## config.mk

```make
export PLATFORM = asap7
export DESIGN_NAME = tick_ctrl_flat
export DESIGN_NICKNAME = d
export VERILOG_FILES = /design/src/rtl/tick_pkg.sv /design/src/rtl/tick_ctrl_if.sv /design/src/rtl/tick_prescale.sv /design/src/rtl/tick_ctrl.sv /design/src/flat_wrapper.sv
export SDC_FILE = /design/constraint.sdc
export NUM_CORES = 1
export LEC_CHECK = 0
export BUFFER_PORTS_ARGS = -buffer_cell BUFx2_ASAP7_75t_R
export CAP_MARGIN = 20
export CORE_ASPECT_RATIO = 1.75
export CORE_UTILIZATION = 63
export CORNER = BC
export DETAILED_ROUTE_END_ITERATION = 10
export PLACE_DENSITY = 0.95
export SYNTH_ARGS = -nofsm -noshare
export SYNTH_HDL_FRONTEND = slang
export SYNTH_SLANG_ARGS = --single-unit
```

## constraint.sdc

```tcl
# times in ps, capacitances in fF
create_clock -name clk -period 555 [get_ports clk]
set_input_delay 111 -clock clk [delete_from_list [all_inputs] [get_ports clk]]
set_output_delay 111 -clock clk [all_outputs]
set_load 5 [all_outputs]
```

## src/rtl/tick_pkg.sv

```systemverilog
// rtl/tick_pkg.sv - shared types and constants for the tick controller
package tick_pkg;

  localparam int unsigned PW_DEF = 16;
  localparam int unsigned RW_DEF = 8;

  typedef enum logic [1:0] {
    ST_IDLE  = 2'd0,
    ST_RUN   = 2'd1,
    ST_PAUSE = 2'd2,
    ST_DONE  = 2'd3
  } state_t;

  function automatic logic st_busy(input state_t s);
    return (s != ST_IDLE);
  endfunction

endpackage

```

## src/rtl/tick_ctrl_if.sv

```systemverilog
// rtl/tick_ctrl_if.sv - control/status bundle between a host and tick_ctrl
interface tick_ctrl_if
  import tick_pkg::*;
#(
  parameter int PW = PW_DEF,
  parameter int RW = RW_DEF
);
  logic          start;
  logic          stop;
  logic          pause;
  logic [PW-1:0] period;
  logic [RW-1:0] reps;
  logic          tick;
  logic          done;
  logic          busy;
  logic          err;
  logic [PW-1:0] cnt;

  modport master (
    output start, stop, pause, period, reps,
    input  tick, done, busy, err, cnt
  );

  modport slave (
    input  start, stop, pause, period, reps,
    output tick, done, busy, err, cnt
  );
endinterface

```

## src/rtl/tick_prescale.sv

```systemverilog
// rtl/tick_prescale.sv - PW-bit period counter with clear, enable and terminal count
module tick_prescale #(
  parameter int PW = 16
) (
  input  logic          i_clk,
  input  logic          i_reset,
  input  logic          i_clr,
  input  logic          i_en,
  input  logic [PW-1:0] i_term,
  output logic [PW-1:0] o_cnt,
  output logic          o_tc
);

  logic [PW-1:0] r_cnt;

  // Clear has priority over enable so a wrap on the terminal count lands on 0.
  always_ff @(posedge i_clk) begin
    if (i_reset) begin
      r_cnt <= '0;
    end else if (i_clr) begin
      r_cnt <= '0;
    end else if (i_en) begin
      r_cnt <= r_cnt + PW'(1);
    end
  end

  assign o_cnt = r_cnt;
  assign o_tc  = (r_cnt == i_term);

endmodule

```

## src/rtl/tick_ctrl.sv

```systemverilog
// rtl/tick_ctrl.sv - periodic tick generator with repeat count, pause and abort
module tick_ctrl
  import tick_pkg::*;
#(
  parameter int PW = PW_DEF,
  parameter int RW = RW_DEF
) (
  input logic        clk,
  input logic        reset,
  tick_ctrl_if.slave bus
);

  state_t        r_state;
  state_t        w_next;
  logic [PW-1:0] r_period;
  logic [RW-1:0] r_reps;
  logic [RW-1:0] r_rem;

  logic [PW-1:0] w_term;
  logic [PW-1:0] w_cnt;
  logic          w_tc;
  logic          w_accept;
  logic          w_cnt_clr;
  logic          w_cnt_en;
  logic          w_tick;
  logic          w_done;
  logic          w_err;

  // Terminal count is period-1; a zero period is never latched so the wrap is harmless.
  assign w_term = r_period - PW'(1);

  tick_prescale #(.PW(PW)) u_prescale (
    .i_clk   (clk),
    .i_reset (reset),
    .i_clr   (w_cnt_clr),
    .i_en    (w_cnt_en),
    .i_term  (w_term),
    .o_cnt   (w_cnt),
    .o_tc    (w_tc)
  );

  // State register.
  always_ff @(posedge clk) begin
    if (reset) begin
      r_state <= ST_IDLE;
    end else begin
      r_state <= w_next;
    end
  end

  // Next state and per-cycle strobes; stop beats pause, pause beats advancing.
  always_comb begin
    w_next    = r_state;
    w_accept  = 1'b0;
    w_err     = 1'b0;
    w_tick    = 1'b0;
    w_done    = 1'b0;
    w_cnt_en  = 1'b0;
    w_cnt_clr = 1'b0;
    unique case (r_state)
      ST_IDLE: begin
        if (bus.start && !bus.stop) begin
          if (bus.period != '0) begin
            w_accept  = 1'b1;
            w_cnt_clr = 1'b1;
            w_next    = ST_RUN;
          end else begin
            w_err = 1'b1;
          end
        end
      end
      ST_RUN: begin
        if (bus.stop) begin
          w_cnt_clr = 1'b1;
          w_next    = ST_IDLE;
        end else if (bus.pause) begin
          w_next = ST_PAUSE;
        end else begin
          w_cnt_en = 1'b1;
          if (w_tc) begin
            w_tick    = 1'b1;
            w_cnt_clr = 1'b1;
            if (r_reps != '0 && r_rem == RW'(1)) begin
              w_next = ST_DONE;
            end
          end
        end
      end
      ST_PAUSE: begin
        if (bus.stop) begin
          w_cnt_clr = 1'b1;
          w_next    = ST_IDLE;
        end else if (!bus.pause) begin
          w_next = ST_RUN;
        end
      end
      ST_DONE: begin
        w_next = ST_IDLE;
        if (!bus.stop) begin
          w_done = 1'b1;
        end
      end
      default: w_next = ST_IDLE;
    endcase
  end

  // Latched run parameters and the remaining-tick counter (untouched when free-running).
  always_ff @(posedge clk) begin
    if (reset) begin
      r_period <= '0;
      r_reps   <= '0;
      r_rem    <= '0;
    end else if (w_accept) begin
      r_period <= bus.period;
      r_reps   <= bus.reps;
      r_rem    <= bus.reps;
    end else if (w_tick && r_reps != '0) begin
      r_rem <= r_rem - RW'(1);
    end
  end

  assign bus.tick = w_tick & ~reset;
  assign bus.done = w_done & ~reset;
  assign bus.err  = w_err & ~reset;
  assign bus.busy = st_busy(r_state) & ~reset;
  assign bus.cnt  = w_cnt;

endmodule

```

## src/flat_wrapper.sv

```systemverilog
// flat-port wrapper written by rule: the top's interface ports become plain ports
module tick_ctrl_flat import tick_pkg::*;
#(
  parameter int PW = PW_DEF,
  parameter int RW = RW_DEF
)
  (clk, reset, bus_start, bus_stop, bus_pause, bus_period, bus_reps, bus_tick, bus_done, bus_busy, bus_err, bus_cnt);
  tick_ctrl_if #(.PW(PW), .RW(RW)) bus_i ();
  input logic clk;
  input logic reset;
  input wire logic [$bits(bus_i.start)-1:0] bus_start;
  input wire logic [$bits(bus_i.stop)-1:0] bus_stop;
  input wire logic [$bits(bus_i.pause)-1:0] bus_pause;
  input wire logic [$bits(bus_i.period)-1:0] bus_period;
  input wire logic [$bits(bus_i.reps)-1:0] bus_reps;
  output wire logic [$bits(bus_i.tick)-1:0] bus_tick;
  output wire logic [$bits(bus_i.done)-1:0] bus_done;
  output wire logic [$bits(bus_i.busy)-1:0] bus_busy;
  output wire logic [$bits(bus_i.err)-1:0] bus_err;
  output wire logic [$bits(bus_i.cnt)-1:0] bus_cnt;
  assign bus_i.start = bus_start;
  assign bus_i.stop = bus_stop;
  assign bus_i.pause = bus_pause;
  assign bus_i.period = bus_period;
  assign bus_i.reps = bus_reps;
  assign bus_tick = bus_i.tick;
  assign bus_done = bus_i.done;
  assign bus_busy = bus_i.busy;
  assign bus_err = bus_i.err;
  assign bus_cnt = bus_i.cnt;
  tick_ctrl #(.PW(PW), .RW(RW)) u_core (.clk(clk), .reset(reset), .bus(bus_i));
endmodule
```

## asap7_excerpts/config.mk

```make
# From asap7/config.mk (excerpt)
# The design's config.mk overrides what is set with ?=.
export DONT_USE_CELLS          = *x1p*_ASAP7* *xp*_ASAP7*
export DONT_USE_CELLS          += SDF* ICG*
export PLACE_DENSITY ?= 0.60
export MIN_ROUTING_LAYER       ?= M2
export MIN_CLK_ROUTING_LAYER   ?= M4
export MAX_ROUTING_LAYER       ?= M7
```

## asap7_excerpts/tech.lef

```lef
# From asap7/lef/asap7_tech_1x_201209.lef (excerpt)
LAYER M1
  TYPE ROUTING ;
  DIRECTION VERTICAL ;
  PITCH 0.036 ;
  WIDTH 0.018 ;
END M1
LAYER M2
  TYPE ROUTING ;
  DIRECTION HORIZONTAL ;
  WIDTH 0.018 ;
  PITCH 0.045 0.036 ;
END M2
LAYER M3
  TYPE ROUTING ;
  DIRECTION VERTICAL ;
  PITCH 0.036 ;
  WIDTH 0.018 ;
END M3
LAYER M4
  TYPE ROUTING ;
  DIRECTION HORIZONTAL ;
  PITCH 0.048 ;
  WIDTH 0.024 ;
END M4
LAYER M5
  TYPE ROUTING ;
  DIRECTION VERTICAL ;
  PITCH 0.048 ;
  WIDTH 0.024 ;
END M5
LAYER M6
  TYPE ROUTING ;
  DIRECTION HORIZONTAL ;
  PITCH 0.064 ;
  WIDTH 0.032 ;
END M6
LAYER M7
  TYPE ROUTING ;
  DIRECTION VERTICAL ;
  PITCH 0.064 ;
  WIDTH 0.032 ;
  TYPE ROUTING ;
  DIRECTION VERTICAL ;
END M7
# From asap7/lef/asap7sc7p5t_28_R_1x_220121a.lef (excerpt)
SITE asap7sc7p5t
  CLASS CORE ;
  SIZE 0.054 BY 0.270 ;
END asap7sc7p5t
```

## asap7_excerpts/setRC.tcl

```tcl
# From asap7/setRC.tcl (excerpt)
# Resistance in kohm and capacitance in fF, per um of wire. Final timing uses extracted values instead.
set_layer_rc -layer M2 -resistance 4.62311E-02 -capacitance 1.84542E-01
set_layer_rc -layer M3 -resistance 3.63251E-02 -capacitance 1.53955E-01
set_layer_rc -layer M4 -resistance 2.03083E-02 -capacitance 1.89434E-01
set_layer_rc -layer M5 -resistance 1.93005E-02 -capacitance 1.71593E-01
set_layer_rc -layer M6 -resistance 1.18619E-02 -capacitance 1.76146E-01
set_layer_rc -layer M7 -resistance 1.25311E-02 -capacitance 1.47030E-01
set_wire_rc -signal -resistance 3.23151E-02 -capacitance 1.73323E-01
set_wire_rc -clock -resistance 5.13971E-02 -capacitance 1.44549E-01
```

## asap7_excerpts/cells.lib

```liberty
/* Excerpt of the cell library that the flow read, with its values unchanged. Cells: for some kinds
   of gate, the type with the most total area after synthesis (run 1). Some cells of the worst setup
   path after layout (run 1) are included. Delay tables are given for some arcs of that path, cut to
   the rows and columns near its slews and loads. The other tables are samples, cut to their first
   index points. All files have the units and conditions of the first. Everything else is left out.
   */
/* asap7/lib/NLDM/asap7sc7p5t_INVBUF_RVT_FF_nldm_220122.lib.gz */
library (asap7sc7p5t_INVBUF_RVT_FF_nldm_211120) {
  delay_model : table_lookup;
  capacitive_load_unit (1,ff);
  leakage_power_unit : "1pW";
  time_unit : "1ps";
  voltage_unit : "1V";
  nom_temperature : 0;
  nom_voltage : 0.77;
  operating_conditions (PVT_0P77V_0C) {
    process : 1;
    temperature : 0;
    voltage : 0.77;
  }
  lu_table_template (delay_template_7x7_x1) {
    variable_1 : input_net_transition;
    variable_2 : total_output_net_capacitance;
  }
  cell (INVx1_ASAP7_75t_R) {
    area : 0.04374;
    pin (Y) {
      direction : output;
      function : "!A";
      timing () {
        related_pin : "A";
        timing_sense : negative_unate;
        timing_type : combinational;
        cell_rise (delay_template_7x7_x1) {
          index_1 ("5, 10, 20");
          index_2 ("0.72, 1.44, 2.88");
          values ( \
            "5.14806, 7.10554, 10.9386", \
            "6.61307, 8.77241, 12.5882", \
            "8.68634, 11.5546, 16.0743" \
          );
        }
      }
    }
    pin (A) {
      direction : input;
      capacitance : 0.683716;
    }
  }
}
/* asap7/lib/NLDM/asap7sc7p5t_OA_RVT_FF_nldm_211120.lib.gz */
library (asap7sc7p5t_OA_RVT_FF_nldm_211120) {
  cell (OA211x2_ASAP7_75t_R) {
    area : 0.11664;
    leakage_power () {
      value : 109.87;
    }
    pin (Y) {
      direction : output;
      function : "(A1 * B * C) + (A2 * B * C)";
    }
    pin (A1) {
      direction : input;
      capacitance : 0.541166;
    }
    pin (A2) {
      direction : input;
      capacitance : 0.570419;
    }
    pin (B) {
      direction : input;
      capacitance : 0.437017;
    }
    pin (C) {
      direction : input;
      capacitance : 0.447261;
    }
  }
}
/* asap7/lib/NLDM/asap7sc7p5t_SIMPLE_RVT_FF_nldm_211120.lib.gz */
library (asap7sc7p5t_SIMPLE_RVT_FF_nldm_250407) {
  lu_table_template (delay_template_7x7) {
    variable_1 : input_net_transition;
    variable_2 : total_output_net_capacitance;
  }
  cell (AND5x1_ASAP7_75t_R) {
    area : 0.11664;
    pin (Y) {
      direction : output;
      function : "(A * B * C * D * E)";
      timing () {
        related_pin : "D";
        timing_sense : positive_unate;
        timing_type : combinational;
        cell_rise (delay_template_7x7) {
          index_1 ("20, 40, 80");
          index_2 ("5.76, 11.52");
          values ( \
            "45.0067, 60.9195", \
            "47.126, 63.0928", \
            "50.1902, 66.3245" \
          );
        }
      }
    }
    pin (A) {
      direction : input;
      capacitance : 0.565781;
    }
    pin (B) {
      direction : input;
      capacitance : 0.521039;
    }
    pin (C) {
      direction : input;
      capacitance : 0.519626;
    }
    pin (D) {
      direction : input;
      capacitance : 0.519304;
    }
    pin (E) {
      direction : input;
      capacitance : 0.560405;
    }
  }
  cell (NAND2x1_ASAP7_75t_R) {
    area : 0.08748;
    pin (Y) {
      direction : output;
      function : "(!A) + (!B)";
      timing () {
        related_pin : "B";
        timing_sense : negative_unate;
        timing_type : combinational;
        cell_fall (delay_template_7x7) {
          index_1 ("5, 10");
          index_2 ("0.72, 1.44");
          values ( \
            "5.07962, 6.60964", \
            "6.2146, 8.04685" \
          );
        }
      }
    }
    pin (A) {
      direction : input;
      capacitance : 1.07898;
    }
    pin (B) {
      direction : input;
      capacitance : 1.08055;
    }
  }
  cell (OR4x1_ASAP7_75t_R) {
    area : 0.10206;
    pin (Y) {
      direction : output;
      function : "(A) + (B) + (C) + (D)";
      timing () {
        related_pin : "D";
        timing_sense : positive_unate;
        timing_type : combinational;
        cell_fall (delay_template_7x7) {
          index_1 ("5, 10");
          index_2 ("0.72, 1.44, 2.88");
          values ( \
            "25.4774, 28.3551, 33.0621", \
            "26.2724, 29.148, 33.85" \
          );
        }
      }
    }
    pin (A) {
      direction : input;
      capacitance : 0.65693;
    }
    pin (B) {
      direction : input;
      capacitance : 0.613645;
    }
    pin (C) {
      direction : input;
      capacitance : 0.612334;
    }
    pin (D) {
      direction : input;
      capacitance : 0.630443;
    }
  }
  cell (XNOR2x2_ASAP7_75t_R) {
    area : 0.16038;
    cell_leakage_power : 154.365;
    leakage_power () {
      value : 154.365;
    }
    pin (Y) {
      direction : output;
      function : "(A * B) + (!A * !B)";
      timing () {
        related_pin : "B";
        timing_sense : non_unate;
        timing_type : combinational;
        cell_rise (delay_template_7x7) {
          index_1 ("20, 40");
          index_2 ("1.44, 2.88, 5.76");
          values ( \
            "24.3823, 26.647, 30.717", \
            "27.984, 30.251, 34.3231" \
          );
        }
      }
    }
    pin (A) {
      direction : input;
      capacitance : 1.08224;
    }
    pin (B) {
      direction : input;
      capacitance : 1.01434;
    }
  }
}
/* asap7/lib/NLDM/asap7sc7p5t_SEQ_RVT_FF_nldm_220123.lib */
library (asap7sc7p5t_SEQ_RVT_FF_nldm_220123) {
  lu_table_template (delay_template_7x7) {
    variable_1 : input_net_transition;
    variable_2 : total_output_net_capacitance;
  }
  power_lut_template (passive_power_template_7x1) {
    variable_1 : input_transition_time;
  }
  cell (DFFHQNx1_ASAP7_75t_R) {
    area : 0.2916;
    leakage_power () {
      value : 150.698;
    }
    pin (QN) {
      direction : output;
      function : "IQN";
      timing () {
        related_pin : "CLK";
        timing_sense : non_unate;
        timing_type : rising_edge;
        cell_rise (delay_template_7x7) {
          index_1 ("20, 40");
          index_2 ("5.76, 11.52");
          values ( \
            "55.7888, 71.7458", \
            "59.4977, 75.4545" \
          );
        }
      }
    }
    pin (CLK) {
      direction : input;
      capacitance : 0.52201;
      internal_power () {
        when : "(!D * !QN)";
        fall_power (passive_power_template_7x1) {
          index_1 ("5, 10, 20");
          values ( \
            "0.729938, 0.724046, 0.718802" \
          );
        }
      }
    }
    pin (D) {
      direction : input;
      capacitance : 0.62135;
    }
    ff (IQN,IQNN) {
      clocked_on : "CLK";
      next_state : "!D";
    }
  }
}
```

# The excerpt's cells in the synthesized netlist (run 1)
synth_cell_usage:
  columns: ["lib_cell", "n", "total_area_um2"]
  rows:
  - ["DFFHQNx1", 50, 14.580]
  - ["XNOR2x2", 27, 4.330]
  - ["OA211x2", 37, 4.316]
  - ["NAND2x1", 34, 2.974]
  - ["OR4x1", 18, 1.837]
  - ["INVx1", 27, 1.181]
  - ["AND5x1", 4, 0.467]
  - ["other types (26)", 177, 18.473]
  - ["total", 374, 48.158]

# Cell delays on the worst setup path of the routed design (run 1)
# Loads are pin plus wire capacitance. Wire resistance can move a delay away from a plain table lookup.
layout_path_start:
  path_kind: "register to output"
  launch_clk_at_ps: 44.1
layout_path_arcs:
  columns: ["lib_cell", "arc", "edges", "input_wire_delay_ps", "input_transition_ps", "load_cap_fF", "cell_delay_ps", "t_out_ps"]
  rows:
  - ["DFFHQNx1", "CLK to QN", "rise to rise", 0.0, 22.3, 7.43, 60.7, 104.8]
  - ["AND5x2", "A to Y", "rise to rise", 0.4, 52.9, 6.61, 39.2, 144.3]
  - ["AND5x1", "D to Y", "rise to rise", 0.8, 28.9, 3.10, 38.4, 183.5]
  - ["XNOR2x2", "B to Y", "rise to rise", 0.4, 26.5, 1.33, 25.3, 209.3]
  - ["NAND2x1", "B to Y", "rise to fall", 0.1, 8.8, 0.73, 5.9, 215.3]
  - ["OR4x1", "D to Y", "fall to fall", 0.1, 7.0, 1.90, 30.1, 245.5]
  - ["OR4x1", "C to Y", "fall to fall", 0.3, 16.4, 0.77, 27.2, 272.9]
  - ["INVx1", "A to Y", "fall to rise", 0.1, 11.0, 0.67, 6.7, 279.6]
  - ["BUFx2", "A to Y", "rise to rise", 0.1, 7.4, 5.11, 18.8, 298.5]
layout_capture:
  t_arrival_ps: 299.0
  required_time_ps: 444.0
  setup_slack_ps: 145.0

==> impl_metrics.csv, run 1 <==
group,metric,value,unit
route,m2_length,298,µm
sta,tightestPinTransition,110.8,ps
logic_synthesis,synth_top_area_share,0.3028,
logic_synthesis,synth_top_area_cell,"DFFHQNx1",
sta,slew_violations,0,
setup_path,crit_top_cell,"OR4x1",
clocking,post-cts-setup-buffers,0,
sta,period_share,0.7387,
route,dr.pass1.iters,3,
route,drc,0,
clocking,numCtsBuffers,5,
sta,fin_tns_setup,0,ps
hold_path,hold_class,"reg -> reg",
clocking,root_buffer,"BUFx4",
clocking,clock-sinks,50,
sta,finalCriticalPeriod,410.0,ps
logic_synthesis,synth.avg_cell_area,0.1288,µm²
placed_design,place_congestion,0.5277,
setup_path,required,444,ps
global_route,overflow,0,
clocking,post_cts_resized,0,
cells_and_area,nFillCells,378,
logic_synthesis,ys_ff_latch,50,
setup_path,worstSetupStartpointType,"register",
logic_synthesis,synth_area,48.16,µm²
clocking,cts_tree,"built",
status,outcome,"complete, no violations",
floorplan,rows,42,
setup_path,path_buf_inv,2,
logic_synthesis,ys.flop_type,"DFFHQNx1",
setup_path,cp_max_fo,8,
power,p_per_area,6674,nW/µm²
sta,setup_viol,0,
setup_path,slowest_stage,"DFFHQNx1",
route,via_per_inst,7.207,
cells_and_area,antenna-diode-count,0,
power,peakVddDrop,2194,µV
setup_path,crit_type,"reg -> out",
floorplan,initial_core_util,0.6499,
logic_synthesis,syn_nets,403,
sta,timing.slew.headroom,0.6538,
global_route,grt_pass1_wl,1.528,mm
sta,grt_setup_unrepaired,"false",
setup_path,max_stage_delay,61,ps
sta,max_freq,2439,MHz
sta,hold_viol_final,0,
route,antenna_left,0,
placed_design,hpwl,749.5,µm
logic_synthesis,netlist-cell-type-count,33,
power,power_leakage,0.03513,µW
route,vias,3546,
sta,fin_skew,3.358,ps
route,wl_m4,58,µm
clocking,cts_max_path_buffers,2,
setup_path,cp.arrival,299,ps
route,wl_m3,552,µm
clocking,hold_buffers,0,
setup_path,path_delay_family,"simple AND/OR/NAND/NOR gates",
global_route,grt_max_degree,44,
logic_synthesis,async_flop_share,0,
cells_and_area,drive_above_1_share,0.4191,
floorplan,die_w,8.609,µm
flow_run,maxCapViolCount,0,
clocking,insertion_delay,45,ps
logic_synthesis,synth.top_cells.by_count,"DFFHQNx1, OA211x2, NAND2x1, INVx1, XNOR2x2",
route,wirelength,944,µm
logic_synthesis,syn_inst,374,
sta,whs,48.45,ps
global_route,grt_pass1_vias,3364,
clocking,htreeDepth,2,
logic_synthesis,synth.area.top_cells,"DFFHQNx1, XNOR2x2, OA211x2, NAND2x1, OR4x1",
floorplan,fp.dieH,13.57,µm
setup_path,worstSetupEndpointType,"primary output",
setup_path,crit_chain,"AND5x2 -> AND5x1 -> XNOR2x2 -> NAND2x1 -> OR4x1 -> OR4x1 -> INVx1 -> BUFx2",
logic_synthesis,ys_seq_area_frac,0.3028,
floorplan,pin_count,49,
route,wl_per_cell,1.919,µm
global_route,grt_usage,0.1013,
clocking,clk_pin_slew,22,ps
placed_design,portBuffers,48,
cells_and_area,area_growth,10.90,%
cells_and_area,nNetsFinal,436,
route,drtIter0Drc,59,
logic_synthesis,synth.most_common_cell,"DFFHQNx1",
floorplan,core,74.10,µm²
floorplan,die-area,116.8,µm²
logic_synthesis,ys_warn_count,1,
==> path summary, 6_finish.rpt <==
check / start / endpoint / slack (ps) / cells past startpoint
setup / recovery: u_core.r_period[0] / bus_tick / 145 / 8
hold / removal: u_core.r_reps[4] / u_core.r_reps[4] / 48 / 2
setup reg to reg: u_core.r_period[0] / u_core.r_rem[7] / 279 / 7
hold reg to reg: u_core.r_reps[4] / u_core.r_reps[4] / 48 / 2
==> cell type report <==
class                           count  area, µm²  share of cell area
Clock buffer                        7      1.021             0.01911
Timing Repair Buffer               50      3.674             0.06880
Multi-Input combinational cell    273      30.43              0.5698
Sequential cell                    50      14.58              0.2730
Clock inverter                      1    0.07290            0.001365
Tap cell                           84      2.449             0.04586
Inverter                           27      1.181             0.02211
==> logic make-up after synthesis <==
group           share of synthesized area
compound gates                     0.2153
xor+xnor                           0.1166
buf+inv                           0.06540
flops                              0.3028
simple gates                       0.3000
==> state kept, by name, summed over array words and instances (netlist names) <==
| signal | flops |
|---|---|
| u_core.r_period | 16 |
| u_core.r_rem | 8 |
| u_core.r_state | 2 |
| u_core.u_prescale.o_cnt | 16 |
| u_core.r_reps | 8 |
==> worst reg2reg max path, stage by stage (launching register included) <==
cell and delay [ps]:
DFFHQNx1 61, AND5x2 40, AND3x4 25, AO211x2 24, AND4x1 27, AND5x2 47
NOR2x2 26, OAI21x1 15
==> power breakdown <==
group | leakage (µW) | internal [µW] | switching (µW)
Clock | 0.000930 | 48.9 | 46.0
Combinational | 0.0260 | 55.0 | 49.8
Sequential | 0.00818 | 146 | 11.2
==> per-stage QoR <==
stage	setup WS, ps	cell area, µm²	util	power (µW)	std cells
5_1_grt	138.1	53.41	0.7208	363.6	492
6_report	145.0	53.41	0.7208	356.5	492
2_1_floorplan	218.3	48.16	-	254.4	374
3_5_place_dp	195.7	52.31	0.7060	265.4	484
3_3_place_gp	197.8	52.31	0.7060	263.7	484
4_1_cts	145.0	53.41	0.7208	355.4	492
==> layer usage <==
layer  global-route usage  part of all wire  vias up
M5                0.03235             0.037        0
M6                      0                 0        0
M4                0.02251             0.061       38
M7                      0                 0        -
M2                 0.1811              0.32     1927
M1                      -                 -     1400
M3                 0.2491              0.58      181
==> layout by cell type (no fill, tap or decap), types with 5 or more instances in the layout <==
master,count
OR2x2,9
XNOR2x2,27
BUFx2,49
AND3x1,20
XOR2x2,8
NOR2x1,15
OAI21x1,11
AOI21x1,5
BUFx4,5
DFFHQNx1,50
AND4x1,11
OR5x1,5
OA21x2,12
NAND2x1,34
AND2x2,14
OR3x1,13
OR4x1,18
AO21x1,15
INVx1,27
OA211x2,37
(Power assumes the default switching activity.)
==> run 2, diff against run 1 <==
--- a/config.mk
+++ b/config.mk
@@ -8,10 +8,10 @@
 export BUFFER_PORTS_ARGS = -buffer_cell BUFx2_ASAP7_75t_R
 export CAP_MARGIN = 20
 export CORE_ASPECT_RATIO = 1.75
-export CORE_UTILIZATION = 63
+export CORE_UTILIZATION = 53
 export CORNER = BC
 export DETAILED_ROUTE_END_ITERATION = 10
-export PLACE_DENSITY = 0.95
+export PLACE_DENSITY = 0.87
 export SYNTH_ARGS = -nofsm -noshare
 export SYNTH_HDL_FRONTEND = slang
 export SYNTH_SLANG_ARGS = --single-unit
==> constraint.sdc (replaced) <==
# times in ps, capacitances in fF
create_clock -name clk -period 345 [get_ports clk]
set_input_delay 69 -clock clk [delete_from_list [all_inputs] [get_ports clk]]
set_output_delay 69 -clock clk [all_outputs]
set_load 5 [all_outputs]
==> impl_metrics.csv, run 2 (same netlist as run 1, synthesis figures left out) <==
group,metric,value,unit
status,outcome,"complete, no violations",
power,p_per_area,10680,nW/µm²
floorplan,fp.dieH,14.61,µm
cells_and_area,multi_input_area,30.87,µm²
placed_design,portBuffers,48,
sta,setup_slack,1.086,ps
sta,hold_viol_final,0,
sta,slew_violations,0,
sta,setup_viol,0,
route,wl_per_cell,1.922,µm
setup_path,cp_max_fo,4,
setup_path,crit_chain,"BUFx3 -> BUFx3 -> AND2x2 -> AND3x4 -> NOR2x1 -> OR4x1 -> OR4x1 -> OR4x1 -> INVx1 -> BUFx3",
placed_design,place_congestion,0.5421,
cells_and_area,ff_latch_area,14.70,µm²
cells_and_area,drive_above_1_share,0.4815,
floorplan,core,88.53,µm²
clocking,cts_tree,"built",
route,antenna_left,0,
global_route,grt_pass1_vias,3462,
cells_and_area,layout_commonest_cell,"BUFx2",
setup_path,crit_type,"reg -> out",
floorplan,die_w,9.205,µm
clocking,cts_max_path_buffers,2,
flow_run,maxCapViolCount,0,
setup_path,required,276,ps
cells_and_area,nFillCells,431,
power,total_power,603.0,µW
clocking,root_buffer,"BUFx4",
setup_path,cp.arrival,275,ps
floorplan,die-area,134.5,µm²
global_route,grt_pass1_wl,1.581,mm
floorplan,initial_core_util,0.5440,
clocking,insertion_delay,45,ps
clocking,htreeDepth,2,
sta,finalCriticalPeriod,343.9,ps
sta,max_freq,2908,MHz
placed_design,post-place-cells,497,
setup_path,worstSetupEndpointType,"primary output",
cells_and_area,final_cell_mix,"BUFx2, DFFHQNx1, OA211x2",
global_route,grt_usage,0.09197,
cells_and_area,antenna-diode-count,0,
floorplan,pin_count,49,
setup_path,max_stage_delay,49,ps
placed_design,place_ws,35.26,ps
route,via_per_inst,6.863,
global_route,overflow,0,
cells_and_area,layout.cells.non_filler,524,
setup_path,path_delay_family,"simple AND/OR/NAND/NOR gates",
clocking,clock-sinks,50,
global_route,grt_max_degree,44,
setup_path,path_buf_inv,4,
power,power_leakage,0.03847,µW
hold_path,hold_class,"in -> reg",
clocking,numCtsBuffers,5,
placed_design,hpwl,785.5,µm
route,drtIter0Drc,73,
sta,grt_setup_unrepaired,"true",
sta,period_share,0.9969,
sta,timing.slew.headroom,0.7471,
route,dr.pass1.iters,4,
setup_path,slowest_stage,"DFFHQNx2",
route,drc,0,
setup_path,worstSetupStartpointType,"register",
floorplan,rows,46,
sta,fin_tns_setup,0,ps
route,vias,3596,
sta,tightestPinTransition,80.93,ps
sta,whs,43.27,ps
clocking,hold_buffers,0,
sta,fin_skew,2.801,ps
cells_and_area,area_growth,17.23,%
cells_and_area,nNetsFinal,460,
route,wirelength,1.007,mm
power,peakVddDrop,3083,µV
clocking,clk_pin_slew,22,ps
[run 2: path summary, 6_finish.rpt]
path / start / to / slack (ps) / cells past startpoint
worst max-delay path: u_core.r_period[0] / bus_tick / 1 / 10
worst min-delay path: bus_reps[0] / u_core.r_reps[0] / 43 / 2
worst max register to register: u_core.u_prescale.o_cnt[1] / u_core.u_prescale.o_cnt[15] / 76 / 7
worst min register to register: u_core.r_reps[5] / u_core.r_reps[5] / 49 / 2
[run 2: worst register-to-register path: cells and delay by family, from the launching register on]
kind             cells  stage delay [ps]
AO/OA/AOI/OAI        1               25
XOR/XNOR             1               25
flip-flops           1               50
AND/OR/NAND/NOR      5              169
[run 2: repair_timing]
action | in CTS | in global routing
setup buffers | 16 | 3
gates cloned | 0 | 0
pin swaps | 5 | 8
hold endpoints to repair | 0 | 0
gates resized for setup | 11 | 3
setup endpoints to repair | 1 | 1
[run 2: metrics by stage]
step                      area, µm²  utilization
after floorplan               48.16            -
after global placement        53.04       0.5991
after detailed placement      53.04       0.5991
after CTS                     55.94       0.6319
after global routing          56.45       0.6377
final                         56.45       0.6377
[run 2: power by group]
group          switching [µW]  internal [µW]
combinational            89.1            104
clock                    77.2           83.2
sequential               14.9            235
total                     181            422
[run 2: area by class of cell]
cell class                      count  share of cell area
Timing Repair Buffer               74              0.1036
Clock buffer                        7             0.01885
Sequential cell                    50              0.2603
Clock inverter                      1            0.002066
Multi-Input combinational cell    273              0.5467
Tap cell                           92             0.04752
Inverter                           27             0.02092
[run 2: routing by layer]
layer  GRT usage  wire length [µm]
M2        0.1590               314
M3        0.2249               592
M4       0.01830                58
M5       0.03681                43
M6             0                 0
M7             0                 0
==> run 3, diff against run 2 <==
--- a/config.mk
+++ b/config.mk
@@ -8,10 +8,12 @@
 export BUFFER_PORTS_ARGS = -buffer_cell BUFx2_ASAP7_75t_R
 export CAP_MARGIN = 20
 export CORE_ASPECT_RATIO = 1.75
-export CORE_UTILIZATION = 53
+export CORE_UTILIZATION = 52
 export CORNER = BC
 export DETAILED_ROUTE_END_ITERATION = 10
-export PLACE_DENSITY = 0.87
+export PLACE_DENSITY = 0.75
 export SYNTH_ARGS = -nofsm -noshare
 export SYNTH_HDL_FRONTEND = slang
+export SYNTH_HIERARCHICAL = 1
+export SYNTH_MINIMUM_KEEP_SIZE = 0
 export SYNTH_SLANG_ARGS = --single-unit
==> impl_metrics.csv, run 3 <==
group,metric,value,unit
setup_path,path_delay_family,"simple AND/OR/NAND/NOR gates",
logic_synthesis,ys_seq_area_frac,0.3388,
route,drc,0,
logic_synthesis,synth.most_common_cell,"DFFHQNx1",
route,via_per_inst,6.413,
sta,max_freq,2324,MHz
setup_path,crit_type,"reg -> out",
power,p_per_area,10170,nW/µm²
logic_synthesis,synth_top_area_cell,"DFFHQNx1",
setup_path,max_stage_delay,44,ps
placed_design,hpwl,653.9,µm
route,antenna_left,0,
setup_path,required,276,ps
floorplan,rows,44,
sta,timing.slew.headroom,0.7921,
logic_synthesis,netlist-cell-type-count,30,
global_route,grt_max_degree,30,
clocking,cts_max_path_buffers,2,
global_route,busiest_layer,"M3",
cells_and_area,final_cell_mix,"DFFHQNx1, BUFx2, INVx1",
logic_synthesis,syn_nets,349,
clocking,numCtsBuffers,5,
status,violations,"negative setup slack",
logic_synthesis,ys_warn_count,34,
sta,grt_setup_unrepaired,"true",
global_route,m2_usage,0.1516,
setup_path,cp_max_fo,2,
route,drtIter0Drc,47,
placed_design,portBuffers,48,
sta,slew_violations,0,
logic_synthesis,ys_ff_latch,50,
floorplan,fp.dieH,14.04,µm
floorplan,initial_core_util,0.5325,
sta,hold_viol_final,0,
logic_synthesis,ys.flop_type,"DFFHQNx1",
route,wl_m3,477,µm
floorplan,die-area,124.6,µm²
placed_design,place_congestion,0.5454,
setup_path,crit_chain,"AND5x2 -> AND5x2 -> AND3x1 -> AND3x1 -> XNOR2x2 -> XOR2x2 -> AND4x1 -> AND5x1 -> AND3x2 -> AND4x2 -> AND2x4 -> BUFx6f",
route,dr.pass1.iters,4,
sta,tightestPinTransition,66.54,ps
sta,period_share,1.247,
floorplan,core,80.83,µm²
global_route,grt_pass1_wl,1.320,mm
logic_synthesis,synth_top_area_share,0.3388,
placed_design,post-place-cells,461,
global_route,grt_use_m4,0.02514,
sta,whs,38.89,ps
cells_and_area,nFillCells,447,
setup_path,worstSetupStartpointType,"register",
logic_synthesis,syn_inst,320,
cells_and_area,final_core_util,0.6540,
clocking,insertion_delay,46,ps
global_route,grt_usage,0.08345,
power,power_leakage,0.03550,µW
floorplan,pin_count,49,
clocking,hold_buffers,0,
setup_path,cp.arrival,361,ps
sta,setup_slack,-85.30,ps
global_route,overflow,0,
logic_synthesis,synth.area.top_cells,"DFFHQNx1, XOR2x2, XNOR2x2, OA211x2, NAND2x1",
cells_and_area,area_growth,22.83,%
clocking,clk_pin_slew,23,ps
cells_and_area,nNetsFinal,417,
cells_and_area,layout_commonest_cell,"DFFHQNx1",
logic_synthesis,synth.avg_cell_area,0.1345,µm²
logic_synthesis,synth_area,43.04,µm²
clocking,root_buffer,"BUFx4",
setup_path,path_buf_inv,1,
clocking,htreeDepth,2,
sta,setup_viol,26,
route,vias,3059,
clocking,cts_tree,"built",
logic_synthesis,synth.top_cells.by_count,"DFFHQNx1, INVx1, NAND2x1, AND3x1, OA211x2",
cells_and_area,drive_above_1_share,0.5039,
setup_path,worstSetupEndpointType,"primary output",
sta,fin_tns_setup,-836.4,ps
sta,finalCriticalPeriod,430.3,ps
route,wl_per_cell,1.755,µm
cells_and_area,layout.cells.non_filler,477,
power,peakVddDrop,2744,µV
flow_run,maxCapViolCount,0,
status,outcome,"finished with violations",
setup_path,slowest_stage,"DFFHQNx1",
global_route,grt_pass1_vias,2932,
global_route,grt_util_m3,0.1935,
route,m2_length,276,µm
hold_path,hold_class,"in -> reg",
cells_and_area,antenna-diode-count,0,
route,wl_m4,50,µm
placed_design,place_ws,-44.54,ps
floorplan,die_w,8.877,µm
logic_synthesis,async_flop_share,0,
sta,fin_skew,4.143,ps
route,wirelength,837,µm
clocking,clock-sinks,50,
run 3: changes by cell type after synthesis, sizes merged, moves of 9 or more:
cell | before | now
AO21 | 15 | 6
OA211 | 37 | 23
XOR2 | 8 | 21
OR4 | 18 | 6
NOR2 | 16 | 5
run 3: what timing repair did:
| action | CTS | global route |
|---|---|---|
| setup buffers | 3 | 4 |
| pin swaps | 5 | 6 |
| gates cloned | 0 | 1 |
| endpoints found under the setup margin | 25 | 26 |
| resized for setup | 4 | 16 |
run 3: layout make-up:
class                   instances  area [µm²]  area share
multi-input cells             221       26.55      0.5022
flip-flops and latches         50       14.59      0.2761
repair buffers                 80       6.780      0.1282
well taps                      88       2.566     0.04854
inverters                      30       1.312     0.02482
clock inverters                 3      0.5540     0.01048
clock buffers                   5      0.5103    0.009653
run 3: worst reg2reg max path: stages (launching register included):
cell and delay (ps):
DFFHQNx1 44, AND5x2 32, AND5x2 25, AND3x1 21
AND3x1 20, XNOR2x2 26, XOR2x2 23, AND4x1 19
AND5x1 26, AND3x2 23, AND4x2 29, BUFx3 15
BUFx6f 15, BUFx6f 15, AND3x1 18, XOR2x2 21
OAI22x1 9
run 3: final timing paths:
kind	from	end	slack, ps	cells past startpoint
setup reg to reg	u_core/r_period[1]	u_core/r_rem[2]	-47	16
hold reg to reg	u_core/r_reps[3]	u_core/r_reps[3]	41	1
setup / recovery	u_core/r_period[1]	bus_tick	-85	12
hold / removal	bus_reps[2]	u_core/r_rem[2]	39	3
run 3: per-layer routing:
metal / vias up / share of wire
M7: - / 0
M6: 0 / 0
M5: 0 / 0.039
M4: 32 / 0.060
M3: 129 / 0.57
M2: 1649 / 0.33
M1: 1249 / -
run 3: power breakdown:
group,leakage (µW),internal (µW),switching (µW)
clock,0.000670,43.9,84.7
combinational,0.0266,101,64.8
sequential,0.00821,233,10.3
run 3: logic make-up after synthesis:
group           after synthesis  synth area share
compound gates               58            0.1670
xor+xnor                     41            0.1531
buf+inv                      49           0.07080
flops                        50            0.3388
simple gates                122            0.2703
run 3: through the flow:
stage | total power [µW] | area [µm²]
2_1_floorplan | 381.5 | 43.54
4_1_cts | 534.7 | 51.37
3_5_place_dp | 412.0 | 49.95
5_1_grt | 550.7 | 52.87
3_3_place_gp | 411.0 | 49.95
6_report | 537.6 | 52.87
